$ cat config.mk
export PLATFORM = ihp-sg13g2
export DESIGN_NAME = button_debounce_conditioner
export DESIGN_NICKNAME = d
export VERILOG_FILES = /design/src/rtl/btn_cond_pkg.sv /design/src/rtl/button_debounce_conditioner_channel.sv /design/src/rtl/button_debounce_conditioner.sv
export SDC_FILE = /design/constraint.sdc
export NUM_CORES = 1
export LEC_CHECK = 0
export BUFFER_PORTS_ARGS = -buffer_cell sg13g2_buf_2
export CORE_MARGIN = 25
export CORE_UTILIZATION = 55
export DETAILED_ROUTE_END_ITERATION = 6
export GPL_TIMING_DRIVEN = 1
export PLACE_DENSITY = 0.76
export SLEW_MARGIN = 20
export SYNTH_ARGS = -nofsm -noshare
export SYNTH_HDL_FRONTEND = slang
export SYNTH_SLANG_ARGS = --single-unit
$ cat constraint.sdc
create_clock -name clk -period 2.58 [get_ports clk]
set_input_delay 0.129 -clock clk [delete_from_list [all_inputs] [get_ports clk]]
set_output_delay 0.129 -clock clk [all_outputs]
set_load 0.03 [all_outputs]
$ cat src/rtl/btn_cond_pkg.sv
// Shared constants and helpers for the pushbutton conditioner.
// Imported by the channel and top-level modules.
package btn_cond_pkg;

    localparam int DEBOUNCE_CYCLES_50MHZ_10MS = 500000;
    localparam int DEBOUNCE_CYCLES_SIM = 8;
    localparam int NUM_BUTTONS_DEFAULT = 4;

    // Bits needed to count 0..value-1, never less than one.
    function automatic int clog2(input int value);
        int r;
        r = 0;
        for (int i = 0; i < 32; i++) begin
            if ((64'd1 << i) < 64'(value)) begin
                r = i + 1;
            end
        end
        return (r < 1) ? 1 : r;
    endfunction

endpackage

$ cat src/rtl/button_debounce_conditioner_channel.sv
// One button: 2-FF synchronizer, stability counter, debounced level
// and registered press/release strobes.
module debounce_channel
    import btn_cond_pkg::*;
#(
    parameter int DEBOUNCE_CYCLES = DEBOUNCE_CYCLES_50MHZ_10MS,
    parameter int CNT_WIDTH = clog2(DEBOUNCE_CYCLES)
) (
    input  logic clk,
    input  logic reset,
    input  logic button_n_in,
    output logic button_n_out,
    output logic press_pulse,
    output logic release_pulse
);

    localparam logic [CNT_WIDTH-1:0] CNT_LAST =
        CNT_WIDTH'(DEBOUNCE_CYCLES - 1);

    logic                 sync1;
    logic                 sync2;
    logic [CNT_WIDTH-1:0] cnt;

    always_ff @(posedge clk or posedge reset) begin
        if (reset) begin
            sync1         <= 1'b1;
            sync2         <= 1'b1;
            button_n_out  <= 1'b1;
            cnt           <= '0;
            press_pulse   <= 1'b0;
            release_pulse <= 1'b0;
        end else begin
            sync1         <= button_n_in;
            sync2         <= sync1;
            press_pulse   <= 1'b0;
            release_pulse <= 1'b0;
            // Any cycle back at the stable level discards the count.
            if (sync2 == button_n_out) begin
                cnt <= '0;
            end else if (cnt == CNT_LAST) begin
                button_n_out  <= sync2;
                cnt           <= '0;
                press_pulse   <= ~sync2;
                release_pulse <= sync2;
            end else begin
                cnt <= cnt + 1'b1;
            end
        end
    end

endmodule

$ cat src/rtl/button_debounce_conditioner.sv
// Debounces the active-low board buttons and keeps sticky press
// flags with a maskable interrupt for the button PIO.
module button_debounce_conditioner
    import btn_cond_pkg::*;
#(
    parameter int NUM_BUTTONS = NUM_BUTTONS_DEFAULT,
    parameter int DEBOUNCE_CYCLES = DEBOUNCE_CYCLES_50MHZ_10MS,
    parameter int CNT_WIDTH = clog2(DEBOUNCE_CYCLES)
) (
    input  logic                   clk,
    input  logic                   reset,
    input  logic [NUM_BUTTONS-1:0] button_n_in,
    output logic [NUM_BUTTONS-1:0] button_n_out,
    output logic [NUM_BUTTONS-1:0] press_pulse,
    output logic [NUM_BUTTONS-1:0] release_pulse,
    output logic [NUM_BUTTONS-1:0] edge_capture,
    input  logic [NUM_BUTTONS-1:0] edge_clear,
    input  logic [NUM_BUTTONS-1:0] irq_mask,
    output logic                   irq
);

    for (genvar i = 0; i < NUM_BUTTONS; i++) begin : g_chan
        debounce_channel #(
            .DEBOUNCE_CYCLES (DEBOUNCE_CYCLES),
            .CNT_WIDTH       (CNT_WIDTH)
        ) u_chan (
            .clk           (clk),
            .reset         (reset),
            .button_n_in   (button_n_in[i]),
            .button_n_out  (button_n_out[i]),
            .press_pulse   (press_pulse[i]),
            .release_pulse (release_pulse[i])
        );
    end

    // A press landing with a clear still sets, so no press is lost.
    always_ff @(posedge clk or posedge reset) begin
        if (reset) begin
            edge_capture <= '0;
        end else begin
            edge_capture <= press_pulse | (edge_capture & ~edge_clear);
        end
    end

    assign irq = |(edge_capture & irq_mask);

endmodule
==> results_dict.tcl, run 1 <==
set metrics [dict create \
    run_status "finished with violations" \
    violations "fanout limit" \
    cp_data_arrival_time_ps 1540 \
    grt_max_degree 17 \
    core_area_um2 15810 \
    design.die.area_um2 31490 \
    num_vias 3513 \
    synth_xor_area_share_pct 10.40 \
    crit_fanout 8 \
    clk_latency_ps 330 \
    tritoncts "done" \
    slowest_delay_ps 320 \
    syn-cell-area_um2 8932 \
    synth-simple-area-share_pct 23.89 \
    synth_mux_area_share_pct 1.848 \
    relSlewSlack_pct 86.36 \
    placed_area_um2 9048 \
    endpoint_kind "flip-flop" \
    seq_area_um2 4899 \
    wl_per_cell_um 22.78 \
    crit_buf_inv 0 \
    hold_path.class "in2reg" \
    yosysTopAreaCellShare_pct 54.85 \
    ys_seq_elements 100 \
    via_per_inst 6.434 \
    ant_nets 0 \
    synth_cells 487 \
    htreeDepth 4 \
    maxCapViolations 0 \
    ios 31 \
    yosysTopAreaCell "dfrbpq_1" \
    combPwrFrac_pct 2.1 \
    gr-total-overflow 0 \
    clock_sinks 100 \
    fp.dieH_um 177.4 \
    setup_viol 0 \
    grt_setup_unrepaired "false" \
    grt_usage_pct 5.620 \
    hold_viol 0 \
    synthesis.nets 501 \
    syn2layout_area_growth_pct 7.699 \
    crit_path_cell_trace "nand3_1, nor4_2, mux2_2, nor4_1" \
    tap_cells 0 \
    ys_seq_area_share_pct 54.85 \
    synth.avg_cell_area_um2 18.34 \
    antenna_found_initial 0 \
    path_clk_slew_ps 40 \
    dp_hpwl_mm 9.171 \
    synth_area_leaders "dfrbpq_1 55%, xnor2_1 8.5%, nor2_1 4.9%, nor3_1 3.7%, nor4_1 3.4%" \
    p_per_area_nw_per_um2 317.3 \
    drc_errors 0 \
    seq_power_share_pct 69.7 \
    swShare_pct 14.14 \
    clock_power_share_pct 28.2 \
    rows 33 \
    min_period_ps 1351 \
    required_ps 2770 \
    firstDrtPassIters 4 \
    cp_top_family "simple AND/OR/NAND/NOR gates" \
    fin_tns_setup_ps 0 \
    min_period_over_period_pct 52.37 \
    drv_fanout 1 \
    die-width_um 177.4 \
    fillers 771 \
    yosysUniqueCellTypes 30 \
    design_area_um2 9620 \
    cts_setup_buffers 0 \
    ir_drop_mv 3.425 \
    drive_gt1_share_pct 10.44 \
    drtIter0Drc 243 \
    synth_compound_gate_area_share_pct 2.234 \
    drv_slew 0 \
    p_leak_nw 437.0 \
    skew_ps 3.501 \
    routed_wirelength_mm 12.44 \
    worst_pin_slew_ps 342.0 \
    slowest_stage "nand3_1" \
    cp-start-kind "flip-flop" \
    initial_utilization_pct 56.51 \
    critical_path_class "reg2reg" \
    intPower_mw 2.620 \
    ys_warn_count 1 \
    fmax_mhz 740.2 \
    gp_congestion 0.5443 \
    cts-root-buf "buf_4" \
    diodes 0 \
    grt_pass1_wl_mm 21.01 \
    multi_input_area_um2 3427 \
    synth_comb_area_leader "simple AND/OR/NAND/NOR gates" \
    fin_util_pct 60.86 \
    io_buffers 30 \
    grt_pass1_vias 3535 \
    cts_buffers 17 \
    power_switching_uw 431.7 \
    finish.net_count 550 \
    ctsLongestPathBuffers 2 \
]
metal layers:
metal   up-vias  GRT usage [%]  routed length, um
Metal5        -              0                  4
Metal4        2        0.02860                157
Metal3       50          8.647               5461
Metal2     1626          14.46               6812
Metal1     1835              -                  -
sequential cells by signal, summed over array words and instances (netlist names):
register                     count
g_chan.u_chan.cnt               76
edge_capture                     4
g_chan.u_chan.button_n_out       4
g_chan.u_chan.press_pulse        4
g_chan.u_chan.release_pulse      4
g_chan.u_chan.sync1              4
g_chan.u_chan.sync2              4
per-stage QoR:
stage	total power, mW	instances	hold slack [ps]	setup WS [ps]
6_report	3.052	546	14.79	1229
5_1_grt	3.136	546	0.6986	1128
4_1_cts	3.069	544	2.128	1253
3_5_place_dp	2.210	510	184.2	1270
3_3_place_gp	2.207	510	184.9	1321
2_1_floorplan	2.199	487	179.8	521.4
area by class of cell:
class,count,area share (%)
flip-flops and latches,100,50.92
multi-input cells,308,35.63
repair buffers,69,6.432
clock buffers,17,4.074
inverters,40,2.263
clock inverters,12,0.6790
logic make-up (layout without fill, tap and decap cells):
group / count (synthesis) / after routing
buffers and inverters: 79 / 138
flip-flops: 100 / 100
XOR/XNOR: 64 / 64
multiplexers: 9 / 9
AND/OR/NAND/NOR: 217 / 217
AO/OA/AOI/OAI: 18 / 18
Yosys cell counts:
| cell type | instances |
|---|---|
| buf_2 | 3 |
| dfrbpq_1 | 100 |
| a221oi_1 | 2 |
| or4_1 | 1 |
| nor4_2 | 9 |
| and2_1 | 6 |
| or2_1 | 1 |
| inv_1 | 40 |
| and3_1 | 9 |
| mux2_1 | 8 |
| buf_4 | 7 |
| nand2b_1 | 2 |
| nand3_1 | 19 |
| a22oi_1 | 2 |
| nor2_1 | 60 |
| nand4_1 | 20 |
| nand3b_1 | 1 |
| buf_8 | 3 |
| nor4_1 | 28 |
| buf_1 | 26 |
| a21o_1 | 6 |
| xnor2_1 | 52 |
| nand2_1 | 13 |
| a21oi_1 | 5 |
| xor2_1 | 12 |
| nor3_1 | 36 |
| mux2_2 | 1 |
| nor2b_1 | 2 |
| and4_1 | 10 |
| o21ai_1 | 3 |
path summary, 6_finish.rpt:
| check | startpoint | to | slack [ps] | depth (start not counted) |
|---|---|---|---|---|
| worst max-delay path | g_chan[1].u_chan.cnt[4] | g_chan[1].u_chan.cnt[17] | 1230 | 4 |
| worst min-delay path | edge_clear[1] | edge_capture[1] | 10 | 3 |
| worst max register to register | g_chan[1].u_chan.cnt[4] | g_chan[1].u_chan.cnt[17] | 1230 | 4 |
| worst min register to register | g_chan[1].u_chan.sync1 | g_chan[1].u_chan.sync2 | 190 | 0 |
| max in group asynchronous | reset | g_chan[0].u_chan.sync2 | 1770 | 5 |
| min in group asynchronous | reset | g_chan[2].u_chan.sync1 | 80 | 2 |
worst register-to-register path, stage delays in order, from the launching register on:
cell      delay (ps)
dfrbpq_1         230
nand3_1          320
nor4_2           310
mux2_2           240
nor4_1           120
power by group through the flow:
| stage | registers (mW) | logic (mW) | clock network, mW |
|---|---|---|---|
| global route | 2.13 | 0.0749 | 0.935 |
| floorplan | 2.15 | 0.0474 | 0 |
| finish | 2.13 | 0.0655 | 0.860 |
| detailed placement | 2.15 | 0.0600 | 0 |
| global placement | 2.15 | 0.0585 | 0 |
| CTS | 2.13 | 0.0649 | 0.879 |
placed cells by master (no fill, tap or decap):
master	Yosys	layout
nor4_2	9	9
dlygate4sd3_1	0	7
and2_1	6	6
buf_8	3	16
xor2_1	12	12
buf_4	7	1
nor2b_1	2	2
buf_1	26	32
nand3_1	19	19
nand2_1	13	13
inv_1	40	52
dfrbpq_1	100	100
or2_1	1	1
and3_1	9	9
a221oi_1	2	2
nor2_1	60	60
buf_2	3	30
or4_1	1	1
a21oi_1	5	5
nand4_1	20	20
xnor2_1	52	52
and4_1	10	10
nor4_1	28	28
nand3b_1	1	1
nor3_1	36	36
o21ai_1	3	3
mux2_1	8	8
a21o_1	6	6
mux2_2	1	1
a22oi_1	2	2
nand2b_1	2	2
repair_timing:
| action | in CTS | in global routing |
|---|---|---|
| endpoints found under the hold margin | 5 | 2 |
| hold buffers | 5 | 2 |
| resized for setup | 0 | 0 |
(Power assumes the default switching activity.)
==> inputs of run 2 (changes only) <==
==> constraint.sdc (replaced) <==
create_clock -name clk -period 1.35 [get_ports clk]
set_input_delay 0.0675 -clock clk [delete_from_list [all_inputs] [get_ports clk]]
set_output_delay 0.0675 -clock clk [all_outputs]
set_load 0.03 [all_outputs]
==> run 2 against run 1 <==
Net effect: the flow still finishes with violations (fanout limit); power up 92%; routed wire length up 8.0%; clock power up 92%; cell area up 1.4%; critical path type unchanged; global-route usage up 0.53 points; register-to-register slack worse by 1100 ps; first-iteration DRC count up 14%.
==> results_dict.tcl, run 2 (synthesis gave the netlist of run 1 again) <==
set metrics [dict create \
    pre_cts_ws_ps 143.7 \
    maxCapViolations 0 \
    crit_buf_inv 1 \
    combPwrFrac_pct 2.3 \
    intPower_mw 5.014 \
    routed_wirelength_mm 13.43 \
    violations "fanout limit" \
    final_cell_mix "100 x dfrbpq_1, 60 x nor2_1, 52 x xnor2_1" \
    clock_power_share_pct 28.2 \
    grt_pass1_vias 3706 \
    cts_resized 0 \
    required_ps 1570 \
    dp_hpwl_mm 9.905 \
    wl_per_cell_um 23.94 \
    ant_nets 0 \
    grt_pass1_wl_mm 22.80 \
    wl_metal2_mm 7.294 \
    slowest_stage "nand4_1" \
    fp.dieH_um 177.4 \
    slowest_delay_ps 290 \
    initial_utilization_pct 56.51 \
    finish.net_count 565 \
    htreeDepth 4 \
    max_flop_register "g_chan.u_chan.cnt" \
    grt_max_degree 17 \
    setup_viol 0 \
    ctsLongestPathBuffers 2 \
    fmax_mhz 818.8 \
    crit_fanout 6 \
    hold_viol 0 \
    drive_gt1_share_pct 10.87 \
    drtIter0Drc 277 \
    drv_fanout 1 \
    critical_path_class "reg2reg" \
    grt_setup_unrepaired "false" \
    final_common_cell "dfrbpq_1" \
    tritoncts "done" \
    diodes 0 \
    ir_drop_mv 5.470 \
    crit_path_cell_trace "nand4_1, buf_2, nor4_1, xnor2_1, nor2_1" \
    grt_usage_pct 6.150 \
    drc_errors 0 \
    ios 31 \
    num_vias 3572 \
    skew_ps 3.637 \
    gr-total-overflow 0 \
    hold_path.class "reg2reg" \
    antenna_found_initial 0 \
    via_per_inst 6.367 \
    syn2layout_area_growth_pct 9.202 \
    fin_tns_setup_ps 0 \
    firstDrtPassIters 4 \
    cp-start-kind "flip-flop" \
    power_switching_uw 837.4 \
    design.die.area_um2 31490 \
    seq_power_share_pct 69.5 \
    worst_slack_ps 128.7 \
    run_status "finished with violations" \
    path_clk_slew_ps 40 \
    drv_slew 0 \
    endpoint_kind "flip-flop" \
    cp_data_arrival_time_ps 1440 \
    cts_buffers 17 \
    min_period_over_period_pct 90.47 \
    core_area_um2 15810 \
    cp_top_family "simple AND/OR/NAND/NOR gates" \
    swShare_pct 14.31 \
    p_per_area_nw_per_um2 599.9 \
    worst_pin_slew_ps 287.9 \
    clk_latency_ps 340 \
    relSlewSlack_pct 88.52 \
    largest_register_ffs 76 \
    metal3_length_mm 5.723 \
    clock_sinks 100 \
    cts-root-buf "buf_4" \
    tap_cells 0 \
    io_buffers 30 \
    p_leak_nw 423.6 \
    min_period_ps 1221 \
    die-width_um 177.4 \
    dr_wl_metal4_um 414 \
    rows 33 \
    cts_setup_buffers 0 \
    gp_congestion 0.5454 \
]
[run 2: changes by cell type in the layout (fill, tap and decap cells not counted), sizes merged]
| cell | change |
|---|---|
| dlygate4sd3 | +2 |
| buf | +13 |
[run 2: final timing paths]
check	from	endpoint	slack (ps)	cells after the start
setup / recovery	g_chan[2].u_chan.cnt[0]	g_chan[2].u_chan.cnt[12]	130	5
hold / removal	g_chan[1].u_chan.sync1	g_chan[1].u_chan.sync2	190	0
setup reg to reg	g_chan[2].u_chan.cnt[0]	g_chan[2].u_chan.cnt[12]	130	5
hold reg to reg	g_chan[1].u_chan.sync1	g_chan[1].u_chan.sync2	190	0
max in group asynchronous	reset	g_chan[0].u_chan.cnt[9]	490	5
min in group asynchronous	reset	g_chan[2].u_chan.cnt[12]	360	3
[run 2: what timing repair did]
action                                  in CTS  in global routing
endpoints found under the setup margin       0                  0
hold endpoints to repair                    11                  0
hold buffers                                 9                  0
[run 2: layout make-up]
type                    count  area, um2
flip-flops and latches    100       4899
multi-input cells         308       3427
clock inverters            12      65.32
clock buffers              17      391.9
inverters                  40      219.5
fillers                   799       6053
repair buffers             84      751.2
[run 2: power by group through the flow]
stage	Combinational, mW	Clock (mW)	Sequential, mW
after floorplan	0.0907	0	4.10
after global placement	0.116	0	4.11
after detailed placement	0.120	0	4.11
after CTS	0.136	1.69	4.06
after global routing	0.152	1.80	4.06
final	0.135	1.65	4.06
[run 2: stage by stage]
step                cells  util [%]  power (mW)  hold WS, ps  area, um2
floorplan             487         -       4.192        118.3       8934
global placement      523     57.89       4.222        175.9       9150
detailed placement    523     57.89       4.229        176.6       9150
CTS                   561     61.71       5.888        172.2       9754
global route          561     61.71       6.019        161.9       9754
finish                561     61.71       5.852        193.4       9754
[run 2: routing by layer]
metal   vias up  share of wire [%]  global-route usage [%]
Metal3       84                 43                   8.936
Metal5        -                  0                       0
Metal1     1878                  -                       -
Metal2     1610                 54                   16.44
Metal4        0                3.1                 0.08579
==> inputs of run 3 (changes only) <==
==> constraint.sdc (replaced) <==
create_clock -name clk -period 1.35 [get_ports clk]
set_input_delay 0.27 -clock clk [delete_from_list [all_inputs] [get_ports clk]]
set_output_delay 0.27 -clock clk [all_outputs]
set_load 0.03 [all_outputs]
==> run 3 against run 2 <==
Net effect: setup slack lost 4.8 ps; via count fell by 0.78%; the flow still finishes with violations (fanout limit); routed wire length shrank 4.3%; critical path type unchanged.
==> results_dict.tcl, run 3 (synthesis gave the netlist of run 1 again) <==
set metrics [dict create \
    ios 31 \
    drtIter0Drc 217 \
    io_buffers 30 \
    syn2layout_area_growth_pct 8.064 \
    antenna_found_initial 0 \
    path_clk_slew_ps 40 \
    slowest_delay_ps 270 \
    ctsLongestPathBuffers 2 \
    final_cell_mix "100 x dfrbpq_1, 60 x nor2_1, 52 x xnor2_1" \
    wl_per_cell_um 23.20 \
    die-width_um 177.4 \
    skew_ps 5.248 \
    cts-root-buf "buf_4" \
    min_period_ps 1226 \
    p_leak_nw 428.4 \
    placed_area_um2 9155 \
    htreeDepth 4 \
    fillers 794 \
    worst_pin_slew_ps 316.7 \
    clock_sinks 100 \
    drv_fanout 1 \
    cp_data_arrival_time_ps 1420 \
    core_area_um2 15810 \
    firstDrtPassIters 4 \
    run_status "finished with violations" \
    diodes 0 \
    max_flop_register "g_chan.u_chan.cnt" \
    grt_setup_unrepaired "false" \
    finish.net_count 558 \
    gr-total-overflow 0 \
    cts_buffers 17 \
    dp.cells 522 \
    grt_pass1_wl_mm 21.55 \
    crit_buf_inv 1 \
    slowest_stage "nor4_2" \
    required_ps 1550 \
    grt_pass1_vias 3482 \
    instances_no_fill 554 \
    tap_cells 0 \
    hold_path.class "in2reg" \
    tritoncts "done" \
    design.die.area_um2 31490 \
    fin_tns_setup_ps 0 \
    grt_usage_pct 5.827 \
    p_per_area_nw_per_um2 604.6 \
    maxCapViolations 0 \
    num_vias 3544 \
    gp_congestion 0.5408 \
    setup_viol 0 \
    ant_nets 0 \
    hold_viol 0 \
    grt_max_degree 17 \
    cp-start-kind "flip-flop" \
    initial_utilization_pct 56.51 \
    rows 33 \
    dp_hpwl_mm 9.770 \
    design_area_um2 9653 \
    largest_register_ffs 76 \
    routed_wirelength_mm 12.85 \
    drc_errors 0 \
    relSlewSlack_pct 87.37 \
    fp.dieH_um 177.4 \
    drv_slew 0 \
    crit_fanout 5 \
    crit_path_cell_trace "nand4_1, buf_1, nor4_2, mux2_1, nor4_1" \
    via_per_inst 6.397 \
    ir_drop_mv 8.561 \
    min_period_over_period_pct 90.83 \
    drive_gt1_share_pct 11.91 \
    clk_latency_ps 340 \
    fmax_mhz 815.5 \
    cp_top_family "simple AND/OR/NAND/NOR gates" \
    critical_path_class "reg2reg" \
    final_common_cell "dfrbpq_1" \
    endpoint_kind "flip-flop" \
    violations "fanout limit" \
]
## run 3: cell count changes in the layout (fill, tap and decap cells not counted), sizes merged
cell	before	now
dlygate4sd3	9	2
## run 3: final timing paths
path                                                       end  depth (start not counted)  slack, ps                    start
worst max register to register        g_chan[3].u_chan.cnt[17]                          5        120  g_chan[3].u_chan.cnt[1]
worst max-delay path                  g_chan[3].u_chan.cnt[17]                          5        120  g_chan[3].u_chan.cnt[1]
worst min-delay path                    g_chan[0].u_chan.sync1                          2         40           button_n_in[0]
worst min register to register          g_chan[1].u_chan.sync2                          0        190   g_chan[1].u_chan.sync1
min in group asynchronous       g_chan[1].u_chan.release_pulse                          2        150                    reset
max in group asynchronous              g_chan[0].u_chan.cnt[0]                          4        790                    reset
## run 3: through the flow
| stage | hold slack [ps] | power (mW) | utilization [%] | worst slack, ps |
|---|---|---|---|---|
| 5_1_grt | 7.411 | 5.999 | 61.07 | 16.45 |
| 3_5_place_dp | 186.1 | 4.229 | 57.92 | 135.1 |
| 2_1_floorplan | 183.6 | 4.189 | - | 199.5 |
| 3_3_place_gp | 183.6 | 4.223 | 57.92 | 199.3 |
| 6_report | 38.52 | 5.836 | 61.07 | 123.8 |
| 4_1_cts | 20.96 | 5.864 | 60.81 | 134.3 |
## run 3: worst reg2reg max path, stage by stage (launching register included)
cell and delay [ps]:
dfrbpq_1 230, nand4_1 150, buf_1 100, nor4_2 270
mux2_1 220, nor4_1 110
## run 3: cell type report
| type | instances | area, um2 | area share, % |
|---|---|---|---|
| clock buffer | 17 | 391.9 | 4.060 |
| clock inverter | 12 | 65.32 | 0.6767 |
| inverter | 40 | 223.2 | 2.312 |
| multi-input combinational | 308 | 3427 | 35.51 |
| sequential | 100 | 4899 | 50.75 |
| timing repair buffer | 77 | 645.9 | 6.692 |
## run 3: timing repair
item | in CTS | in global routing
endpoints found under the setup margin | 0 | 1
gates resized for setup | 0 | 0
hold endpoints to repair | 0 | 2
hold buffers | 0 | 2
setup buffers | 0 | 1
## run 3: report_power, final
group	switching, mW	internal, mW
sequential	0.0284	4.04
combinational	0.0751	0.0464
clock	0.728	0.921
total	0.832	5.00
## run 3: metal layers
| metal | part of all wire (%) | wire, um | vias to the layer above | track usage [%] |
|---|---|---|---|---|
| Metal1 | - | - | 1856 | - |
| Metal2 | 57 | 7276 | 1634 | 15.78 |
| Metal3 | 42 | 5384 | 54 | 8.369 |
| Metal4 | 1.5 | 192 | 0 | 0 |
| Metal5 | 0 | 0 | - | 0 |
